### src/rtl/interconn_pkg.sv
// Shared types and default sizing for the MVU crossbar interconnect.
package interconn_pkg;

   localparam int unsigned N_DEF      = 8;
   localparam int unsigned W_DEF      = 64;
   localparam int unsigned BADDR_DEF  = 15;
   localparam int unsigned BRADDR_DEF = 15;
   localparam int unsigned BLEN_DEF   = 15;
   localparam int unsigned RDLAT_DEF  = 2;

   typedef enum logic [1:0] {
      StIdle,
      StRun,
      StDrain
   } tx_state_e;

endpackage

### src/rtl/interconn_tx_pipe.sv
// Delay line tracking in-flight local reads: valid, remote address and a last-word marker.
module interconn_tx_pipe #(
   parameter int unsigned Depth = 2,
   parameter int unsigned AW    = 15
) (
   input  logic          clk,
   input  logic          clr_n,
   input  logic          in_valid,
   input  logic          in_last,
   input  logic [AW-1:0] in_addr,
   output logic          out_valid,
   output logic          out_last,
   output logic [AW-1:0] out_addr,
   output logic          empty
);

   logic [Depth-1:0] vld_q;
   logic [Depth-1:0] last_q;
   logic [AW-1:0]    addr_q [Depth];

   always_ff @(posedge clk or negedge clr_n) begin
      if (!clr_n) begin
         vld_q  <= '0;
         last_q <= '0;
         for (int i = 0; i < Depth; i++) addr_q[i] <= '0;
      end else begin
         vld_q[0]  <= in_valid;
         last_q[0] <= in_last;
         addr_q[0] <= in_addr;
         for (int i = 1; i < Depth; i++) begin
            vld_q[i]  <= vld_q[i-1];
            last_q[i] <= last_q[i-1];
            addr_q[i] <= addr_q[i-1];
         end
      end
   end

   assign out_valid = vld_q[Depth-1];
   assign out_last  = last_q[Depth-1];
   assign out_addr  = addr_q[Depth-1];
   assign empty     = ~|vld_q;

endmodule

### src/rtl/interconn_tx.sv
// Per-MVU crossbar transmit engine: streams local memory words to a multicast destination set.
// Optional INTERCONN_TX_STATS_EN adds a saturating stat_words count of sent words.
module interconn_tx
   import interconn_pkg::*;
#(
   parameter int unsigned N      = N_DEF,
   parameter int unsigned W      = W_DEF,
   parameter int unsigned BADDR  = BADDR_DEF,
   parameter int unsigned BRADDR = BRADDR_DEF,
   parameter int unsigned BLEN   = BLEN_DEF,
   parameter int unsigned RDLAT  = RDLAT_DEF
) (
   input  logic              clk,
   input  logic              clr_n,
   input  logic              cmd_valid,
   output logic              cmd_ready,
   input  logic [N-1:0]      cmd_dest,
   input  logic [BRADDR-1:0] cmd_src_addr,
   input  logic [BADDR-1:0]  cmd_dst_addr,
   input  logic [BLEN-1:0]   cmd_len,
   input  logic              hold,
   output logic              mem_rd_en,
   output logic [BRADDR-1:0] mem_rd_addr,
   input  logic [W-1:0]      mem_rd_word,
   output logic [N-1:0]      send_to,
   output logic              send_en,
   output logic [BADDR-1:0]  send_addr,
   output logic [W-1:0]      send_word,
`ifdef INTERCONN_TX_STATS_EN
   output logic [31:0]       stat_words,
`endif
   output logic              busy,
   output logic              done
);

   tx_state_e         state_q, state_d;
   logic [N-1:0]      dest_q;
   logic [BRADDR-1:0] src_q;
   logic [BADDR-1:0]  dst_q;
   logic [BLEN-1:0]   len_q;
   logic [BLEN-1:0]   cnt_q;

   logic             accept, degen, issue, last_issue;
   logic             pipe_valid, pipe_last, pipe_empty;
   logic [BADDR-1:0] pipe_addr;

   assign cmd_ready   = (state_q == StIdle);
   assign accept      = cmd_valid && cmd_ready;
   assign degen       = (cmd_len == '0) || (cmd_dest == '0);
   assign issue       = (state_q == StRun) && !hold;
   assign last_issue  = issue && (cnt_q == len_q - BLEN'(1));
   assign mem_rd_en   = issue;
   assign mem_rd_addr = issue ? src_q + BRADDR'(cnt_q) : '0;
   // done is registered alongside the final send, so it also covers that last cycle
   assign busy        = (state_q != StIdle) || done;

   interconn_tx_pipe #(
      .Depth (RDLAT),
      .AW    (BADDR)
   ) u_pipe (
      .clk       (clk),
      .clr_n     (clr_n),
      .in_valid  (issue),
      .in_last   (last_issue),
      .in_addr   (dst_q + BADDR'(cnt_q)),
      .out_valid (pipe_valid),
      .out_last  (pipe_last),
      .out_addr  (pipe_addr),
      .empty     (pipe_empty)
   );

   always_comb begin
      state_d = state_q;
      unique case (state_q)
         StIdle:  if (accept && !degen) state_d = StRun;
         StRun:   if (last_issue) state_d = StDrain;
         StDrain: if (pipe_empty) state_d = StIdle;
         default: state_d = StIdle;
      endcase
   end

   always_ff @(posedge clk or negedge clr_n) begin
      if (!clr_n) begin
         state_q   <= StIdle;
         dest_q    <= '0;
         src_q     <= '0;
         dst_q     <= '0;
         len_q     <= '0;
         cnt_q     <= '0;
         send_en   <= 1'b0;
         send_to   <= '0;
         send_addr <= '0;
         send_word <= '0;
         done      <= 1'b0;
      end else begin
         state_q <= state_d;
         if (accept) begin
            dest_q <= cmd_dest;
            src_q  <= cmd_src_addr;
            dst_q  <= cmd_dst_addr;
            len_q  <= cmd_len;
            cnt_q  <= '0;
         end else if (issue) begin
            cnt_q <= cnt_q + BLEN'(1);
         end
         send_en   <= pipe_valid;
         send_to   <= pipe_valid ? dest_q : '0;
         send_addr <= pipe_valid ? pipe_addr : '0;
         send_word <= pipe_valid ? mem_rd_word : '0;
         done      <= (accept && degen) || (pipe_valid && pipe_last);
      end
   end

`ifdef INTERCONN_TX_STATS_EN
   always_ff @(posedge clk or negedge clr_n) begin
      if (!clr_n) begin
         stat_words <= '0;
      end else if (send_en && (stat_words != '1)) begin
         stat_words <= stat_words + 32'd1;
      end
   end
`endif

endmodule

### config.mk
export PLATFORM = asap7
export DESIGN_NAME = interconn_tx
export DESIGN_NICKNAME = d
export VERILOG_FILES = /design/src/rtl/interconn_pkg.sv /design/src/rtl/interconn_tx_pipe.sv /design/src/rtl/interconn_tx.sv
export SDC_FILE = /design/constraint.sdc
export NUM_CORES = 1
export LEC_CHECK = 0
export BUFFER_PORTS_ARGS = -buffer_cell BUFx2_ASAP7_75t_R
export CORE_ASPECT_RATIO = 0.6
export CORE_MARGIN = 1
export CORE_UTILIZATION = 50
export CORNER = WC
export DETAILED_ROUTE_END_ITERATION = 8
export GPL_ROUTABILITY_DRIVEN = 0
export PLACE_DENSITY = 0.83
export SYNTH_ARGS = -nofsm -noshare
export SYNTH_HDL_FRONTEND = slang
export SYNTH_SLANG_ARGS = --single-unit
### constraint.sdc
# times in ps, capacitances in fF
create_clock -name clk -period 2210 [get_ports clk]
set_input_delay 0 -clock clk [delete_from_list [all_inputs] [get_ports clk]]
set_output_delay 0 -clock clk [all_outputs]
set_load 5 [all_outputs]
### asap7_excerpts/config.mk
# Excerpt of asap7/config.mk
# The design's config.mk overrides what is set with ?=.
export DONT_USE_CELLS          = *x1p*_ASAP7* *xp*_ASAP7*
export DONT_USE_CELLS          += SDF* ICG*
export PLACE_DENSITY ?= 0.60
export MIN_ROUTING_LAYER       ?= M2
export MIN_CLK_ROUTING_LAYER   ?= M4
export MAX_ROUTING_LAYER       ?= M7
### asap7_excerpts/tech.lef
# Excerpt of asap7/lef/asap7_tech_1x_201209.lef
LAYER M1
  TYPE ROUTING ;
  DIRECTION VERTICAL ;
  PITCH 0.036 ;
  WIDTH 0.018 ;
END M1
LAYER M2
  TYPE ROUTING ;
  DIRECTION HORIZONTAL ;
  WIDTH 0.018 ;
  PITCH 0.045 0.036 ;
END M2
LAYER M3
  TYPE ROUTING ;
  DIRECTION VERTICAL ;
  PITCH 0.036 ;
  WIDTH 0.018 ;
END M3
LAYER M4
  TYPE ROUTING ;
  DIRECTION HORIZONTAL ;
  PITCH 0.048 ;
  WIDTH 0.024 ;
END M4
LAYER M5
  TYPE ROUTING ;
  DIRECTION VERTICAL ;
  PITCH 0.048 ;
  WIDTH 0.024 ;
END M5
LAYER M6
  TYPE ROUTING ;
  DIRECTION HORIZONTAL ;
  PITCH 0.064 ;
  WIDTH 0.032 ;
END M6
LAYER M7
  TYPE ROUTING ;
  DIRECTION VERTICAL ;
  PITCH 0.064 ;
  WIDTH 0.032 ;
  TYPE ROUTING ;
  DIRECTION VERTICAL ;
END M7
# Excerpt of asap7/lef/asap7sc7p5t_28_R_1x_220121a.lef
SITE asap7sc7p5t
  CLASS CORE ;
  SIZE 0.054 BY 0.270 ;
END asap7sc7p5t
### asap7_excerpts/setRC.tcl
# Excerpt of asap7/setRC.tcl
# kohm/um and fF/um, for estimates until the routed wires are extracted.
set_layer_rc -layer M2 -resistance 4.62311E-02 -capacitance 1.84542E-01
set_layer_rc -layer M3 -resistance 3.63251E-02 -capacitance 1.53955E-01
set_layer_rc -layer M4 -resistance 2.03083E-02 -capacitance 1.89434E-01
set_layer_rc -layer M5 -resistance 1.93005E-02 -capacitance 1.71593E-01
set_layer_rc -layer M6 -resistance 1.18619E-02 -capacitance 1.76146E-01
set_layer_rc -layer M7 -resistance 1.25311E-02 -capacitance 1.47030E-01
set_wire_rc -signal -resistance 3.23151E-02 -capacitance 1.73323E-01
set_wire_rc -clock -resistance 5.13971E-02 -capacitance 1.44549E-01
### asap7_excerpts/cells.lib
/* Excerpt of the cell library that the flow read, with its values unchanged. Cells: for some kinds
   of gate, the type with the most instances after synthesis of run 1. It also covers part of the
   worst setup path after layout of run 1. Some of that path's arcs have their delay table, with
   only the index points near the path's slews and loads. Of an arc's conditions, only those that
   set its delay on the path are kept. Further tables are examples, with their first few index
   points only. All files have the units and conditions of the first. Other cells, attributes and
   tables are omitted. */
/* asap7/lib/NLDM/asap7sc7p5t_INVBUF_RVT_SS_nldm_220122.lib.gz */
library (asap7sc7p5t_INVBUF_RVT_SS_nldm_211120) {
  delay_model : table_lookup;
  capacitive_load_unit (1,ff);
  leakage_power_unit : "1pW";
  time_unit : "1ps";
  voltage_unit : "1V";
  nom_temperature : 100;
  nom_voltage : 0.63;
  operating_conditions (PVT_0P63V_100C) {
    process : 1;
    temperature : 100;
    voltage : 0.63;
  }
  lu_table_template (delay_template_7x7_x1) {
    variable_1 : input_net_transition;
    variable_2 : total_output_net_capacitance;
  }
  cell (BUFx2_ASAP7_75t_R) {
    area : 0.0729;
    pin (Y) {
      direction : output;
      function : "A";
      timing () {
        related_pin : "A";
        timing_sense : positive_unate;
        timing_type : combinational;
        cell_fall (delay_template_7x7_x1) {
          index_1 ("10, 20");
          index_2 ("2.88, 5.76, 11.52");
          values ( \
            "33.9744, 41.8852, 56.3616", \
            "37.607, 45.5072, 60.0092" \
          );
        }
      }
    }
    pin (A) {
      direction : input;
      capacitance : 0.5065;
    }
  }
  cell (INVx1_ASAP7_75t_R) {
    area : 0.04374;
    leakage_power () {
      value : 707.158;
    }
    pin (Y) {
      direction : output;
      function : "!A";
    }
    pin (A) {
      direction : input;
      capacitance : 0.578766;
    }
  }
}
/* asap7/lib/NLDM/asap7sc7p5t_OA_RVT_SS_nldm_211120.lib.gz */
library (asap7sc7p5t_OA_RVT_SS_nldm_211120) {
  lu_table_template (delay_template_7x7_x1) {
    variable_1 : input_net_transition;
    variable_2 : total_output_net_capacitance;
  }
  cell (OA221x2_ASAP7_75t_R) {
    area : 0.23328;
    pin (Y) {
      direction : output;
      function : "(A1 * B1 * C) + (A1 * B2 * C) + (A2 * B1 * C) + (A2 * B2 * C)";
      timing () {
        related_pin : "B2";
        timing_sense : positive_unate;
        timing_type : combinational;
        when : "(A1 * !A2 * !B1 * C)";
        cell_fall (delay_template_7x7_x1) {
          index_1 ("20, 40, 80");
          index_2 ("1.44, 2.88");
          values ( \
            "52.5053, 58.557", \
            "58.6202, 64.6687", \
            "70.9103, 77.0008" \
          );
        }
      }
    }
    pin (A1) {
      direction : input;
      capacitance : 0.803396;
    }
    pin (A2) {
      direction : input;
      capacitance : 0.862698;
    }
    pin (B1) {
      direction : input;
      capacitance : 0.78509;
    }
    pin (B2) {
      direction : input;
      capacitance : 0.84716;
    }
    pin (C) {
      direction : input;
      capacitance : 0.839372;
    }
  }
}
/* asap7/lib/NLDM/asap7sc7p5t_SEQ_RVT_SS_nldm_220123.lib */
library (asap7sc7p5t_SEQ_RVT_SS_nldm_220123) {
  lu_table_template (delay_template_7x7) {
    variable_1 : input_net_transition;
    variable_2 : total_output_net_capacitance;
  }
  power_lut_template (passive_power_template_7x1) {
    variable_1 : input_transition_time;
  }
  cell (DFFASRHQNx1_ASAP7_75t_R) {
    area : 0.37908;
    leakage_power () {
      value : 4004.39;
    }
    pin (QN) {
      direction : output;
      function : "IQN";
      timing () {
        related_pin : "CLK";
        timing_sense : non_unate;
        timing_type : rising_edge;
        cell_fall (delay_template_7x7) {
          index_1 ("10, 20, 40");
          index_2 ("5.76, 11.52");
          values ( \
            "126.286, 158.988", \
            "129.978, 162.66", \
            "136.878, 169.595" \
          );
        }
      }
    }
    pin (CLK) {
      direction : input;
      capacitance : 0.433982;
      internal_power () {
        when : "(!D * !RESETN * !SETN * !QN)";
        rise_power (passive_power_template_7x1) {
          index_1 ("5, 10, 20");
          values ( \
            "0.212268, 0.210696, 0.208206" \
          );
        }
      }
    }
    pin (D) {
      direction : input;
      capacitance : 0.527811;
    }
    pin (RESETN) {
      direction : input;
      capacitance : 0.704025;
    }
    pin (SETN) {
      direction : input;
      capacitance : 1.02641;
    }
    ff (IQN,IQNN) {
      clear : "!SETN";
      clocked_on : "CLK";
      next_state : "!D";
      preset : "!RESETN";
    }
  }
}
/* asap7/lib/NLDM/asap7sc7p5t_SIMPLE_RVT_SS_nldm_211120.lib.gz */
library (asap7sc7p5t_SIMPLE_RVT_SS_nldm_211120) {
  lu_table_template (delay_template_7x7_x1) {
    variable_1 : input_net_transition;
    variable_2 : total_output_net_capacitance;
  }
  cell (AND2x2_ASAP7_75t_R) {
    area : 0.08748;
    leakage_power () {
      value : 2258.46;
    }
    pin (Y) {
      direction : output;
      function : "(A * B)";
    }
    pin (A) {
      direction : input;
      capacitance : 0.447496;
    }
    pin (B) {
      direction : input;
      capacitance : 0.490388;
    }
  }
  cell (MAJx2_ASAP7_75t_R) {
    area : 0.13122;
    pin (Y) {
      direction : output;
      function : "(A * B) + (A * C) + (B * C)";
      timing () {
        related_pin : "C";
        timing_sense : positive_unate;
        timing_type : combinational;
        when : "(!A * B)";
        cell_fall (delay_template_7x7_x1) {
          index_1 ("20, 40, 80");
          index_2 ("1.44, 2.88");
          values ( \
            "45.5792, 51.0205", \
            "50.9122, 56.3438", \
            "59.708, 65.3224" \
          );
        }
      }
    }
    pin (A) {
      direction : input;
      capacitance : 0.55588;
    }
    pin (B) {
      direction : input;
      capacitance : 1.04623;
    }
    pin (C) {
      direction : input;
      capacitance : 0.882621;
    }
  }
  cell (XNOR2x2_ASAP7_75t_R) {
    area : 0.16038;
    pin (Y) {
      direction : output;
      function : "(A * B) + (!A * !B)";
      timing () {
        related_pin : "B";
        timing_sense : negative_unate;
        timing_type : combinational;
        when : "!A";
        cell_fall (delay_template_7x7_x1) {
          index_1 ("40, 80");
          index_2 ("1.44, 2.88, 5.76");
          values ( \
            "61.3654, 66.9726, 76.0082", \
            "69.093, 74.6678, 83.7015" \
          );
        }
      }
    }
    pin (A) {
      direction : input;
      capacitance : 0.902191;
    }
    pin (B) {
      direction : input;
      capacitance : 0.858791;
    }
  }
}
---- The excerpt's cells in the synthesized netlist of run 1 ----
instances and area
  cell type         number  total area (sq um)
  DFFASRHQNx1       193     73.162
  INVx1             129     5.642
  AND2x2            92      8.048
  BUFx2             46      3.353
  XNOR2x2           40      6.415
  MAJx2             15      1.968
  OA221x2           2       0.467
  other types (28)  360     37.602
  all cells         877     136.658

---- Cell delays on the worst setup path of the routed design of run 1 ----
Extracted parasitics: loads include the wires, and delays are computed at the effective capacitance, not at the whole load.
launch
  path kind ............................... register -> output
  launch clock arrival .................... 114.7 ps
arc by arc
  cell type    pins       edges         wire delay to the input (ps)  input slew (ps)  fanout  output load (fF)  arc delay (ps)
  DFFASRHQNx1  CLK -> QN  rise -> fall  0.0                           20.3             7       6.58              134.3
  INVx1        A -> Y     fall -> rise  0.4                           97.5             2       2.53              50.0
  FAx1         B -> CON   rise -> fall  0.1                           61.3             2       1.91              51.7
  MAJx2        C -> Y     fall -> fall  0.1                           60.4             2       1.88              57.0
  OA221x2      B2 -> Y    fall -> fall  0.1                           25.2             1       0.78              51.3
  OA21x2       A1 -> Y    fall -> fall  0.1                           20.6             4       5.08              51.3
  MAJx2        C -> Y     fall -> fall  1.3                           37.9             2       1.89              52.0
  AO211x2      A2 -> Y    fall -> fall  0.1                           25.6             2       1.41              40.6
  AOI211x1     A1 -> Y    fall -> rise  0.1                           18.4             3       2.86              43.1
  XNOR2x2      B -> Y     rise -> fall  0.3                           74.6             1       0.60              64.8
  AND2x2       B -> Y     fall -> fall  0.0                           15.5             1       1.20              31.3
  BUFx2        A -> Y     fall -> fall  0.2                           19.2             1       5.19              43.4
end of the path
  data arrival time ....................... 789.0 ps
  required time ........................... 2210.0 ps
  path slack .............................. 1421.0 ps

==> impl_metrics.yaml, run 1 <==
pwr:
  leakagePower_nw: 2140
  comb_power_share_pct: 46.5
  p_sw_share_pct: 34.7
  p_int_uw: 262
  p_switching_uw: 140
  seq_power_share_pct: 33.1
  power_density_nw_per_um2: 1980
  clockPowerShare_pct: 20.4
  peakVddDrop_uv: 1370
  total_power_uw: 405
yosys:
  yosys.cell_types.count: 35
  synth-seq-cells: 193
  yosysWarningCount: 1
  avgSynthCellArea_um2: 0.156
  syn_inst: 877
  seq_area_frac_synth_pct: 53.5
  async_flop_share_pct: 100
  synth_flop_cell: "DFFASRHQNx1"
  synth_area_um2: 137
routing:
  highest_layer: "M5"
  drc: 0
  drtIter0Drc: 273
  routedWlPerCell_um: 1.86
  finalWirelength_um: 3440
  via_count: 11400
  vias_per_cell: 6.15
  wl_m3_um: 1820
  wl_m2_um: 1080
  drt.antenna.violating_nets: 0
  firstDrtPassIters: 4
  wl_m4_um: 357
setup_path:
  arrival_ps: 789
  required_ps: 2210
  reg2reg_depth: 13
  r2r_start: "cnt_q[0]"
  rrSetupSlack_ps: 1432
  crit_fanout: 7
  r2r_end: "u_pipe.addr_q[29]"
  critPathKind: "flop to output port"
  endpoint_kind: "output port"
  critPathLaunchType: "flop"
layout:
  antenna_cells: 0
  areaGrowthSynthToFinish_pct: 49.2
  final_common_cell: "BUFx2"
  fillers: 1135
  layout.nets: 1871
  drive_above_1_share_pct: 55.6
  final_cell_mix: "BUFx2, DFFASRHQNx1, TIEHIx1, INVx1, AND2x2"
min_path:
  hold_depth: 4
  whs_endpoint: "u_pipe.vld_q[0]"
  hp-start: "hold"
  hold_class: "input pin to flop"
floorplanning:
  boundaryPins: 228
  rows: 47
  design.core.area_um2: 270
  initial_core_util_pct: 50.6
  dieArea_um2: 346
  die-width_um: 23.3
  die_y_um: 14.8
run:
  cap_violations: 0
clocking:
  ctsRootBufferMaster: "BUFx8"
  cts_setup_buffers: 0
  numCtsBuffers: 17
  hold_buffers: 278
  htreeDepth: 4
  cts_tree: "done"
  path_clk_slew_ps: 20
  clk_path_buf_depth: 2
  clock_latency_ps: 116
  cts.sinks: 193
timing:
  max_clock_freq_mhz: 1270
  hold_ws_ps: 3.11
  max-slew-margin-rel_pct: 15.6
  period_share_pct: 35.7
  rsz0062_at_grt: "no"
  clock_skew_ps: 10.2
  finalSetupViolCount: 0
  final-hold-violation-count: 0
  setup_tns_ps: 0
  final_max_slew_viol_count: 0
  finalCriticalPeriod_ps: 789
  worstMarginPinSlew_ps: 270
status:
  status: "completed"
global_route:
  grt_pass1_vias: 10200
  grt-ovfl-total: 0
  grt_pass1_wl_um: 4930
  grt_max_degree: 90
  grt_usage_pct: 11.3
placement:
  dp_hpwl_um: 2040
  io_buffers: 227
[layer usage]
layer,vias up,GRT usage (%)
M1,4290,-
M2,6103,24.2
M3,799,23.8
M4,208,3.35
M5,0,3.95
M6,0,0
M7,-,0
[flip-flops by register name, indices dropped and copies added, names as in the netlist]
name and cells:
u_pipe.addr_q 15, done 1, state_q 2, send_addr 15, len_q 15, cnt_q 15, u_pipe.last_q 2, send_word 64
send_to 8, u_pipe.vld_q 2, src_q 15, dst_q 15, dest_q 8, send_en 1, u_pipe.out_addr 15
[worst max-delay path: stages, from the launching register on]
cell and delay (ps):
DFFASRHQNx1 134, INVx1 50, FAx1 52, MAJx2 57, OA221x2 51, OA21x2 51, MAJx2 52, AO211x2 41
AOI211x1 43, XNOR2x2 65, AND2x2 31, BUFx2 43
[metrics by stage]
step	setup WS (ps)	instance area, um^2	instances	util, %
finish	1421	204	1854	75.5
global route	1392	204	1854	75.5
CTS	1419	190	1659	70.2
detailed placement	1442	162	1349	59.9
global placement	1448	162	1349	59.9
floorplan	1487	145	1069	-
[power by group through the flow]
stage	clock, mW	sequential, mW	combinational, mW
floorplan	0	0.122	0.151
global placement	0	0.134	0.164
detailed placement	0	0.135	0.166
CTS	0.0830	0.133	0.178
global route	0.0859	0.136	0.196
finish	0.0826	0.134	0.188
[layout make-up]
type	instances	area [um^2]	area share, %
clock inverters	8	1.20	0.587
tie cells	193	8.44	4.14
multi-input cells	508	54.5	26.7
clock buffers	24	6.42	3.15
repair buffers	705	51.8	25.4
flip-flops and latches	193	73.2	35.9
inverters	129	5.67	2.78
well taps	94	2.74	1.34
[worst max-delay path by stage]
stage,start,to
final,cnt_q[1],mem_rd_addr[10]
after global routing,cnt_q[1],mem_rd_addr[10]
after CTS,cnt_q[1],mem_rd_addr[10]
after detailed placement,cnt_q[0],u_pipe.addr_q[29]
after global placement,cnt_q[0],u_pipe.addr_q[29]
after floorplan,cnt_q[1],u_pipe.addr_q[29]
[synth_stat cells (3+ instances only)]
cell type,number,area (um^2)
INVx1,129,5.64
OR3x1,17,1.49
FAx1,3,0.612
OA211x2,9,1.05
OA31x2,7,1.53
OR4x1,8,0.816
BUFx2,46,3.35
NAND2x1,19,1.66
XNOR2x2,40,6.42
AOI21x1,4,0.467
XOR2x2,29,4.65
NOR2x1,86,7.52
AND5x1,3,0.350
OA21x2,13,1.33
AO211x2,4,0.933
AND3x1,26,2.27
MAJx2,15,1.97
OR2x2,27,2.36
AO21x1,68,5.95
AND4x1,10,1.02
OAI21x1,7,0.816
OR5x1,4,0.467
DFFASRHQNx1,193,73.2
AND2x2,92,8.05
[cells by family (layout without fill, tap and decap cells)]
kind of cell / count (synthesis) / after routing / synth area share (%)
AO/OA/AOI/OAI: 126 / 126 / 10.5
other: 1 / 193 / 0.0320
XOR/XNOR: 70 / 70 / 8.23
buffers and inverters: 175 / 866 / 6.58
AND/OR/NAND/NOR: 294 / 294 / 19.3
adder cells (fa/ha/maj): 18 / 18 / 1.89
flip-flops: 193 / 193 / 53.5
Power figures use the tool's default switching activity.
==> run 2, diff against run 1 <==
--- a/config.mk
+++ b/config.mk
@@ -5,6 +5,7 @@
 export SDC_FILE = /design/constraint.sdc
 export NUM_CORES = 1
 export LEC_CHECK = 0
+export ABC_AREA = 1
 export BUFFER_PORTS_ARGS = -buffer_cell BUFx2_ASAP7_75t_R
 export CORE_ASPECT_RATIO = 0.6
 export CORE_MARGIN = 1
@@ -12,7 +13,7 @@
 export CORNER = WC
 export DETAILED_ROUTE_END_ITERATION = 8
 export GPL_ROUTABILITY_DRIVEN = 0
-export PLACE_DENSITY = 0.83
+export PLACE_DENSITY = 0.86
 export SYNTH_ARGS = -nofsm -noshare
 export SYNTH_HDL_FRONTEND = slang
 export SYNTH_SLANG_ARGS = --single-unit
==> constraint.sdc (replaced) <==
# times in ps, capacitances in fF
create_clock -name clk -period 700 [get_ports clk]
set_input_delay 0 -clock clk [delete_from_list [all_inputs] [get_ports clk]]
set_output_delay 0 -clock clk [all_outputs]
set_load 5 [all_outputs]
==> run 2 against run 1 <==
  * Clock skew fell by 0.54 ps
  * Clock power rose to 3.2 times the previous value
  * Utilization fell by 0.78 points
  * Die area rose by 3.3%
  * Worst setup slack got worse by 1400 ps
  * Combinational power rose to 2.8 times the previous value
  * Critical path depth rose by 1
  * Sequential cell count did not move
  * Area after synthesis rose by 3.7%
==> impl_metrics.yaml, run 2 <==
timing:
  finalSetupViolCount: 0
  worstMarginPinSlew_ps: 236
  max-slew-margin-rel_pct: 26.4
  clock_skew_ps: 9.69
  max_clock_freq_mhz: 1490
  period_share_pct: 96.0
  final-hold-violation-count: 0
  finalCriticalPeriod_ps: 672
  hold_ws_ps: 4.24
  setup_tns_ps: 0
  rsz0062_at_grt: "no"
  final_max_slew_viol_count: 0
pwr:
  p_switching_uw: 451
  p_sw_share_pct: 38.1
  seq_power_share_pct: 33.0
  p_int_uw: 731
  comb_power_share_pct: 44.7
  peakVddDrop_uv: 3740
  power_density_nw_per_um2: 5630
  clockPowerShare_pct: 22.3
  leakagePower_nw: 2160
routing:
  wl_m4_um: 429
  via_count: 11800
  drt.antenna.violating_nets: 0
  firstDrtPassIters: 4
  wl_m2_um: 1130
  drc: 0
  finalWirelength_um: 3690
  vias_per_cell: 6.04
  wl_m3_um: 1950
  routedWlPerCell_um: 1.89
  drtIter0Drc: 273
layout:
  area.sequential_um2: 73.2
  areaGrowthSynthToFinish_pct: 48.3
  antenna_cells: 0
  largest_reg_flops: 64
  final_cell_mix: "BUFx2, DFFASRHQNx1, TIEHIx1, INVx1, NOR2x1"
  stdcell_count: 1950
  drive_above_1_share_pct: 51.0
  final_common_cell: "BUFx2"
  layout.nets: 1965
  top_register: "send_word"
  fillers: 1118
  multi_input_area_um2: 57.2
yosys:
  synth_area_um2: 142
  seq_area_frac_synth_pct: 51.6
  synth.most_common_cell: "DFFASRHQNx1"
  synth_flop_cell: "DFFASRHQNx1"
  synth_top_cell_by_area: "DFFASRHQNx1"
  synthSimpleGateAreaFrac_pct: 22.1
  synth.top_cells.by_area: "DFFASRHQNx1, NOR2x1, INVx1"
  yosys.area_share.adder_pct: 1.27
  synth_top_area_share_pct: 51.6
  avgSynthCellArea_um2: 0.149
  synth_common_cells: "DFFASRHQNx1, INVx1, NOR2x1"
  synth-xor-area-share_pct: 6.01
  yosys.cell_types.count: 43
  async_flop_share_pct: 100
  synth-compound-area-share_pct: 11.0
  synth-seq-cells: 193
  synth_comb_area_leader: "simple AND/OR/NAND/NOR gates"
  syn_inst: 953
  yosysWarningCount: 1
placement:
  io_buffers: 227
  dp.cells: 1437
  dp_hpwl_um: 2090
floorplanning:
  die_y_um: 15.0
  dieArea_um2: 357
  rows: 48
  boundaryPins: 228
  design.core.area_um2: 281
  die-width_um: 23.7
  initial_core_util_pct: 50.4
run:
  cap_violations: 0
setup_path:
  endpoint_kind: "output port"
  worst-path-buf-inv: 3
  cp_slowest_stage_delay_ps: 120
  path_cells: "BUFx2 > NOR2x2 > FAx1 > INVx1 > NAND3x1 > AOI22x1 > AOI21x1 > OAI21x1 > AOI21x1 > AOI21x1 > OA21x2 > BUFx2"
  crit_fanout: 5
  r2r_end: "u_pipe.addr_q[27]"
  path_common_cell: "AOI21x1"
  required_ps: 700
  critPathLaunch: "cnt_q[0]"
  critPathKind: "flop to output port"
  setup.worst_path.end: "mem_rd_addr[14]"
  critPathLaunchType: "flop"
  path_depth: 12
  r2r_start: "cnt_q[1]"
  reg2reg_depth: 10
  rrSetupSlack_ps: 140
  crit_slowest_cell: "DFFASRHQNx1"
  arrival_ps: 672
  cp_top_family: "compound AO/OA/AOI/OAI gates"
clocking:
  path_clk_slew_ps: 22
  clk_path_buf_depth: 2
  numCtsBuffers: 17
  cts.sinks: 193
  cts_resized: 0
  ctsRootBufferMaster: "BUFx8"
  cts_tree: "done"
  htreeDepth: 4
  clock_latency_ps: 116
global_route:
  grt_pass1_vias: 10400
  grt-ovfl-total: 0
  grt_usage_pct: 10.9
  grt_max_degree: 94
  grt_pass1_wl_um: 4980
status:
  status: "completed"
min_path:
  hold_class: "input pin to async pin"
[run 2: changes by cell type after synthesis, sizes merged, moves of 18 or more]
cell | before | now
NAND2 | 19 | 55
AOI21 | 4 | 28
INV | 129 | 173
OR2 | 27 | 9
XNOR2 | 41 | 12
NOR2 | 86 | 131
[run 2: through the flow]
stage          instance area [um^2]  util [%]  setup slack, ps  power, mW
4_1_cts                         197      69.9             22.9       1.14
3_3_place_gp                    167      59.3              161      0.831
3_5_place_dp                    167      59.3              153      0.839
2_1_floorplan                   150         -              186      0.772
5_1_grt                         210      74.7             2.42       1.22
6_report                        210      74.7             27.9       1.18
[run 2: metal layers]
| metal | share of wire, % | global-route usage, % | vias up |
|---|---|---|---|
| M2 | 31 | 23.5 | 6225 |
| M7 | 0 | 0 | - |
| M6 | 0 | 0 | 0 |
| M1 | - | - | 4456 |
| M4 | 12 | 3.66 | 198 |
| M5 | 4.9 | 2.93 | 2 |
| M3 | 53 | 23.1 | 889 |
[run 2: worst min-delay path: stages]
cell and delay [ps]:
BUFx2 19, BUFx2 23, BUFx2 24, BUFx8 32, BUFx8 67
[run 2: power groups by stage]
stage	Clock, mW	Combinational, mW	Sequential (mW)
floorplan	0	0.401	0.371
global placement	0	0.440	0.391
detailed placement	0	0.446	0.393
CTS	0.265	0.490	0.389
global route	0.275	0.551	0.395
finish	0.264	0.529	0.391
[run 2: layout make-up]
class | count | share of cell area [%]
Multi-Input combinational cell | 545 | 27.2
Timing Repair Buffer | 718 | 25.1
Tie cell | 193 | 4.02
Sequential cell | 193 | 34.8
Clock buffer | 20 | 2.80
Inverter | 173 | 3.65
Tap cell | 96 | 1.33
Clock inverter | 12 | 1.12
[run 2: kinds of logic (layout without fill, tap and decap cells)]
group	after synthesis	after routing
buffers and inverters	214	923
other	1	193
DFF	193	193
AOI/OAI and AO/OA	152	152
adders and majority gates	12	12
and+or+nand+nor	328	328
xor gates and xnor gates	53	53
[run 2: what timing repair did]
item,CTS,global route
hold endpoints to repair,216,215
setup buffers,0,5
hold buffers,297,179
endpoints found under the setup margin,0,2
[run 2: worst min path at each step]
stage,startpoint,end,slack [ps]
floorplan,clr_n,cnt_q[0],-28
global placement,mem_rd_word[12],send_word[12],35
detailed placement,mem_rd_word[3],send_word[3],35
CTS,cmd_len[5],len_q[5],-86
global route,clr_n,send_to[2],9
finish,clr_n,send_to[2],4
==> run 3, diff against run 2 <==
--- a/config.mk
+++ b/config.mk
@@ -5,15 +5,14 @@
 export SDC_FILE = /design/constraint.sdc
 export NUM_CORES = 1
 export LEC_CHECK = 0
-export ABC_AREA = 1
 export BUFFER_PORTS_ARGS = -buffer_cell BUFx2_ASAP7_75t_R
-export CORE_ASPECT_RATIO = 0.6
 export CORE_MARGIN = 1
 export CORE_UTILIZATION = 50
 export CORNER = WC
 export DETAILED_ROUTE_END_ITERATION = 8
 export GPL_ROUTABILITY_DRIVEN = 0
 export PLACE_DENSITY = 0.86
+export RECOVER_POWER = 50
 export SYNTH_ARGS = -nofsm -noshare
 export SYNTH_HDL_FRONTEND = slang
 export SYNTH_SLANG_ARGS = --single-unit
==> run 3 against run 2 <==
  * The flow now finishes with violations (max-slew violations, negative setup slack)
  * Register-to-register slack worse by 170 ps
  * Die area is 3.8% lower
  * Clock skew about the same
  * Critical path type is now flop to flop
  * Utilization up 3.6 points
  * Largest power group unchanged
  * Worst setup slack lost 55 ps
==> impl_metrics.yaml, run 3 (synthesis gave the netlist of run 1 again) <==
timing:
  period_share_pct: 104
  worstMarginPinSlew_ps: 559
  final_max_slew_viol_count: 151
  finalCriticalPeriod_ps: 727
  clock_skew_ps: 9.65
  rsz0062_at_grt: "yes"
  max_clock_freq_mhz: 1370
  max-slew-margin-rel_pct: -74.7
  final-hold-violation-count: 0
  finalSetupViolCount: 4
  setup_ws_ps: -27.4
setup_path:
  setup.worst_path.end: "u_pipe.addr_q[29]"
  r2r_start: "cnt_q[0]"
  critPathLaunchType: "flop"
  critPathKind: "flop to flop"
  critPathLaunch: "cnt_q[0]"
  endpoint_kind: "flop"
  r2r_end: "u_pipe.addr_q[29]"
  crit_fanout: 3
  rrSetupSlack_ps: -27
  required_ps: 795
  arrival_ps: 822
  reg2reg_depth: 14
pwr:
  comb_power_share_pct: 51.6
  p_switching_uw: 473
  p_sw_share_pct: 37.4
  seq_power_share_pct: 31.8
  clockPowerShare_pct: 16.7
  p_int_uw: 788
  power_density_nw_per_um2: 6040
  peakVddDrop_uv: 2930
  leakagePower_nw: 2190
routing:
  finalWirelength_um: 4130
  routedWlPerCell_um: 2.12
  drtIter0Drc: 242
  drt.antenna.violating_nets: 0
  via_count: 12300
  vias_per_cell: 6.29
  firstDrtPassIters: 4
  drc: 0
placement:
  io_buffers: 227
  dp_slack_ps: -0.203
  dp.cells: 1401
  dp_hpwl_um: 2100
floorplanning:
  die-width_um: 18.5
  boundaryPins: 228
  initial_core_util_pct: 51.2
  rows: 60
  dieArea_um2: 343
  die_y_um: 18.5
  design.core.area_um2: 267
clocking:
  path_clk_slew_ps: 29
  htreeDepth: 4
  clk_path_buf_depth: 2
  cts.sinks: 193
  numCtsBuffers: 17
  ctsRootBufferMaster: "BUFx4"
  cts_tree: "done"
  clock_latency_ps: 128
layout:
  stdcell_count: 1950
  final_common_cell: "BUFx2"
  drive_above_1_share_pct: 57.5
  top_register: "send_word"
  antenna_cells: 0
  areaGrowthSynthToFinish_pct: 53.0
  largest_reg_flops: 64
  final_cell_mix: "BUFx2, DFFASRHQNx1, TIEHIx1, INVx1, AND2x2"
  layout.nets: 1941
status:
  violations: "max-slew violations, negative setup slack"
  status: "complete, but fails checks"
run:
  cap_violations: 0
global_route:
  grt_usage_pct: 12.0
  grt_max_degree: 78
  grt_pass1_wl_um: 5280
  grt-ovfl-total: 0
  grt_pass1_vias: 10200
min_path:
  hold_depth: 4
  hold_class: "input pin to flop"
-- run 3: how the worst min path moves through the flow --
stage	slack, ps	start	end
2_1_floorplan	-28	clr_n	cnt_q[0]
3_3_place_gp	28	clr_n	send_word[53]
3_5_place_dp	26	clr_n	send_word[47]
4_1_cts	-100	cmd_len[1]	len_q[1]
5_1_grt	0.2	mem_rd_word[28]	send_word[28]
6_report	0.5	cmd_valid	cnt_q[13]
-- run 3: per-layer routing --
layer  wire length, um  track usage [%]
M4                 608             3.75
M6                   0                0
M2                1150             25.5
M3                2210             26.5
M7                   0                0
M5                 168             2.50
-- run 3: layout make-up --
type	count	area, um^2
fillers	945	57.8
inverters	129	5.69
clock inverters	15	3.50
well taps	120	3.50
clock buffers	17	3.37
flip-flops and latches	193	73.2
multi-input cells	508	54.6
tie cells	193	8.44
repair buffers	775	56.8
-- run 3: power by group through the flow --
stage	logic (mW)	registers, mW	clock network, mW
after detailed placement	0.548	0.406	0
after global placement	0.541	0.404	0
after global routing	0.674	0.405	0.218
after CTS	0.610	0.397	0.210
after floorplan	0.476	0.385	0
final	0.651	0.401	0.210
-- run 3: timing repair --
item                       in CTS  in global routing
hold buffers                  290                213
hold endpoints to repair      211                134
setup buffers                  13                  1
setup endpoints to repair       6                  5
pin swaps                       9                  5
gates cloned                    0                  0
-- run 3: critical path, stage by stage, from the launching register on --
cell	delay [ps]
DFFASRHQNx1	100
BUFx2	46
OA31x2	41
OR2x2	39
MAJx2	46
INVx2	17
FAx1	37
MAJx2	54
OA221x2	55
OA222x2	49
OA22x2	46
AO21x1	39
MAJx2	41
MAJx2	40
XNOR2x2	43
-- run 3: per-stage QoR --
stage / util (%) / TNS [ps] / instance area [um^2] / hold WS [ps] / total power, mW
after floorplan: - / -16.5 / 145 / -28.2 / 0.861
after global placement: 61.6 / 0 / 164 / 27.6 / 0.946
after global routing: 78.3 / -165 / 209 / 0.154 / 1.30
final: 78.3 / -86.2 / 209 / 0.450 / 1.26
after detailed placement: 61.6 / -0.203 / 164 / 25.6 / 0.954
after CTS: 72.6 / -45.4 / 194 / -99.7 / 1.22
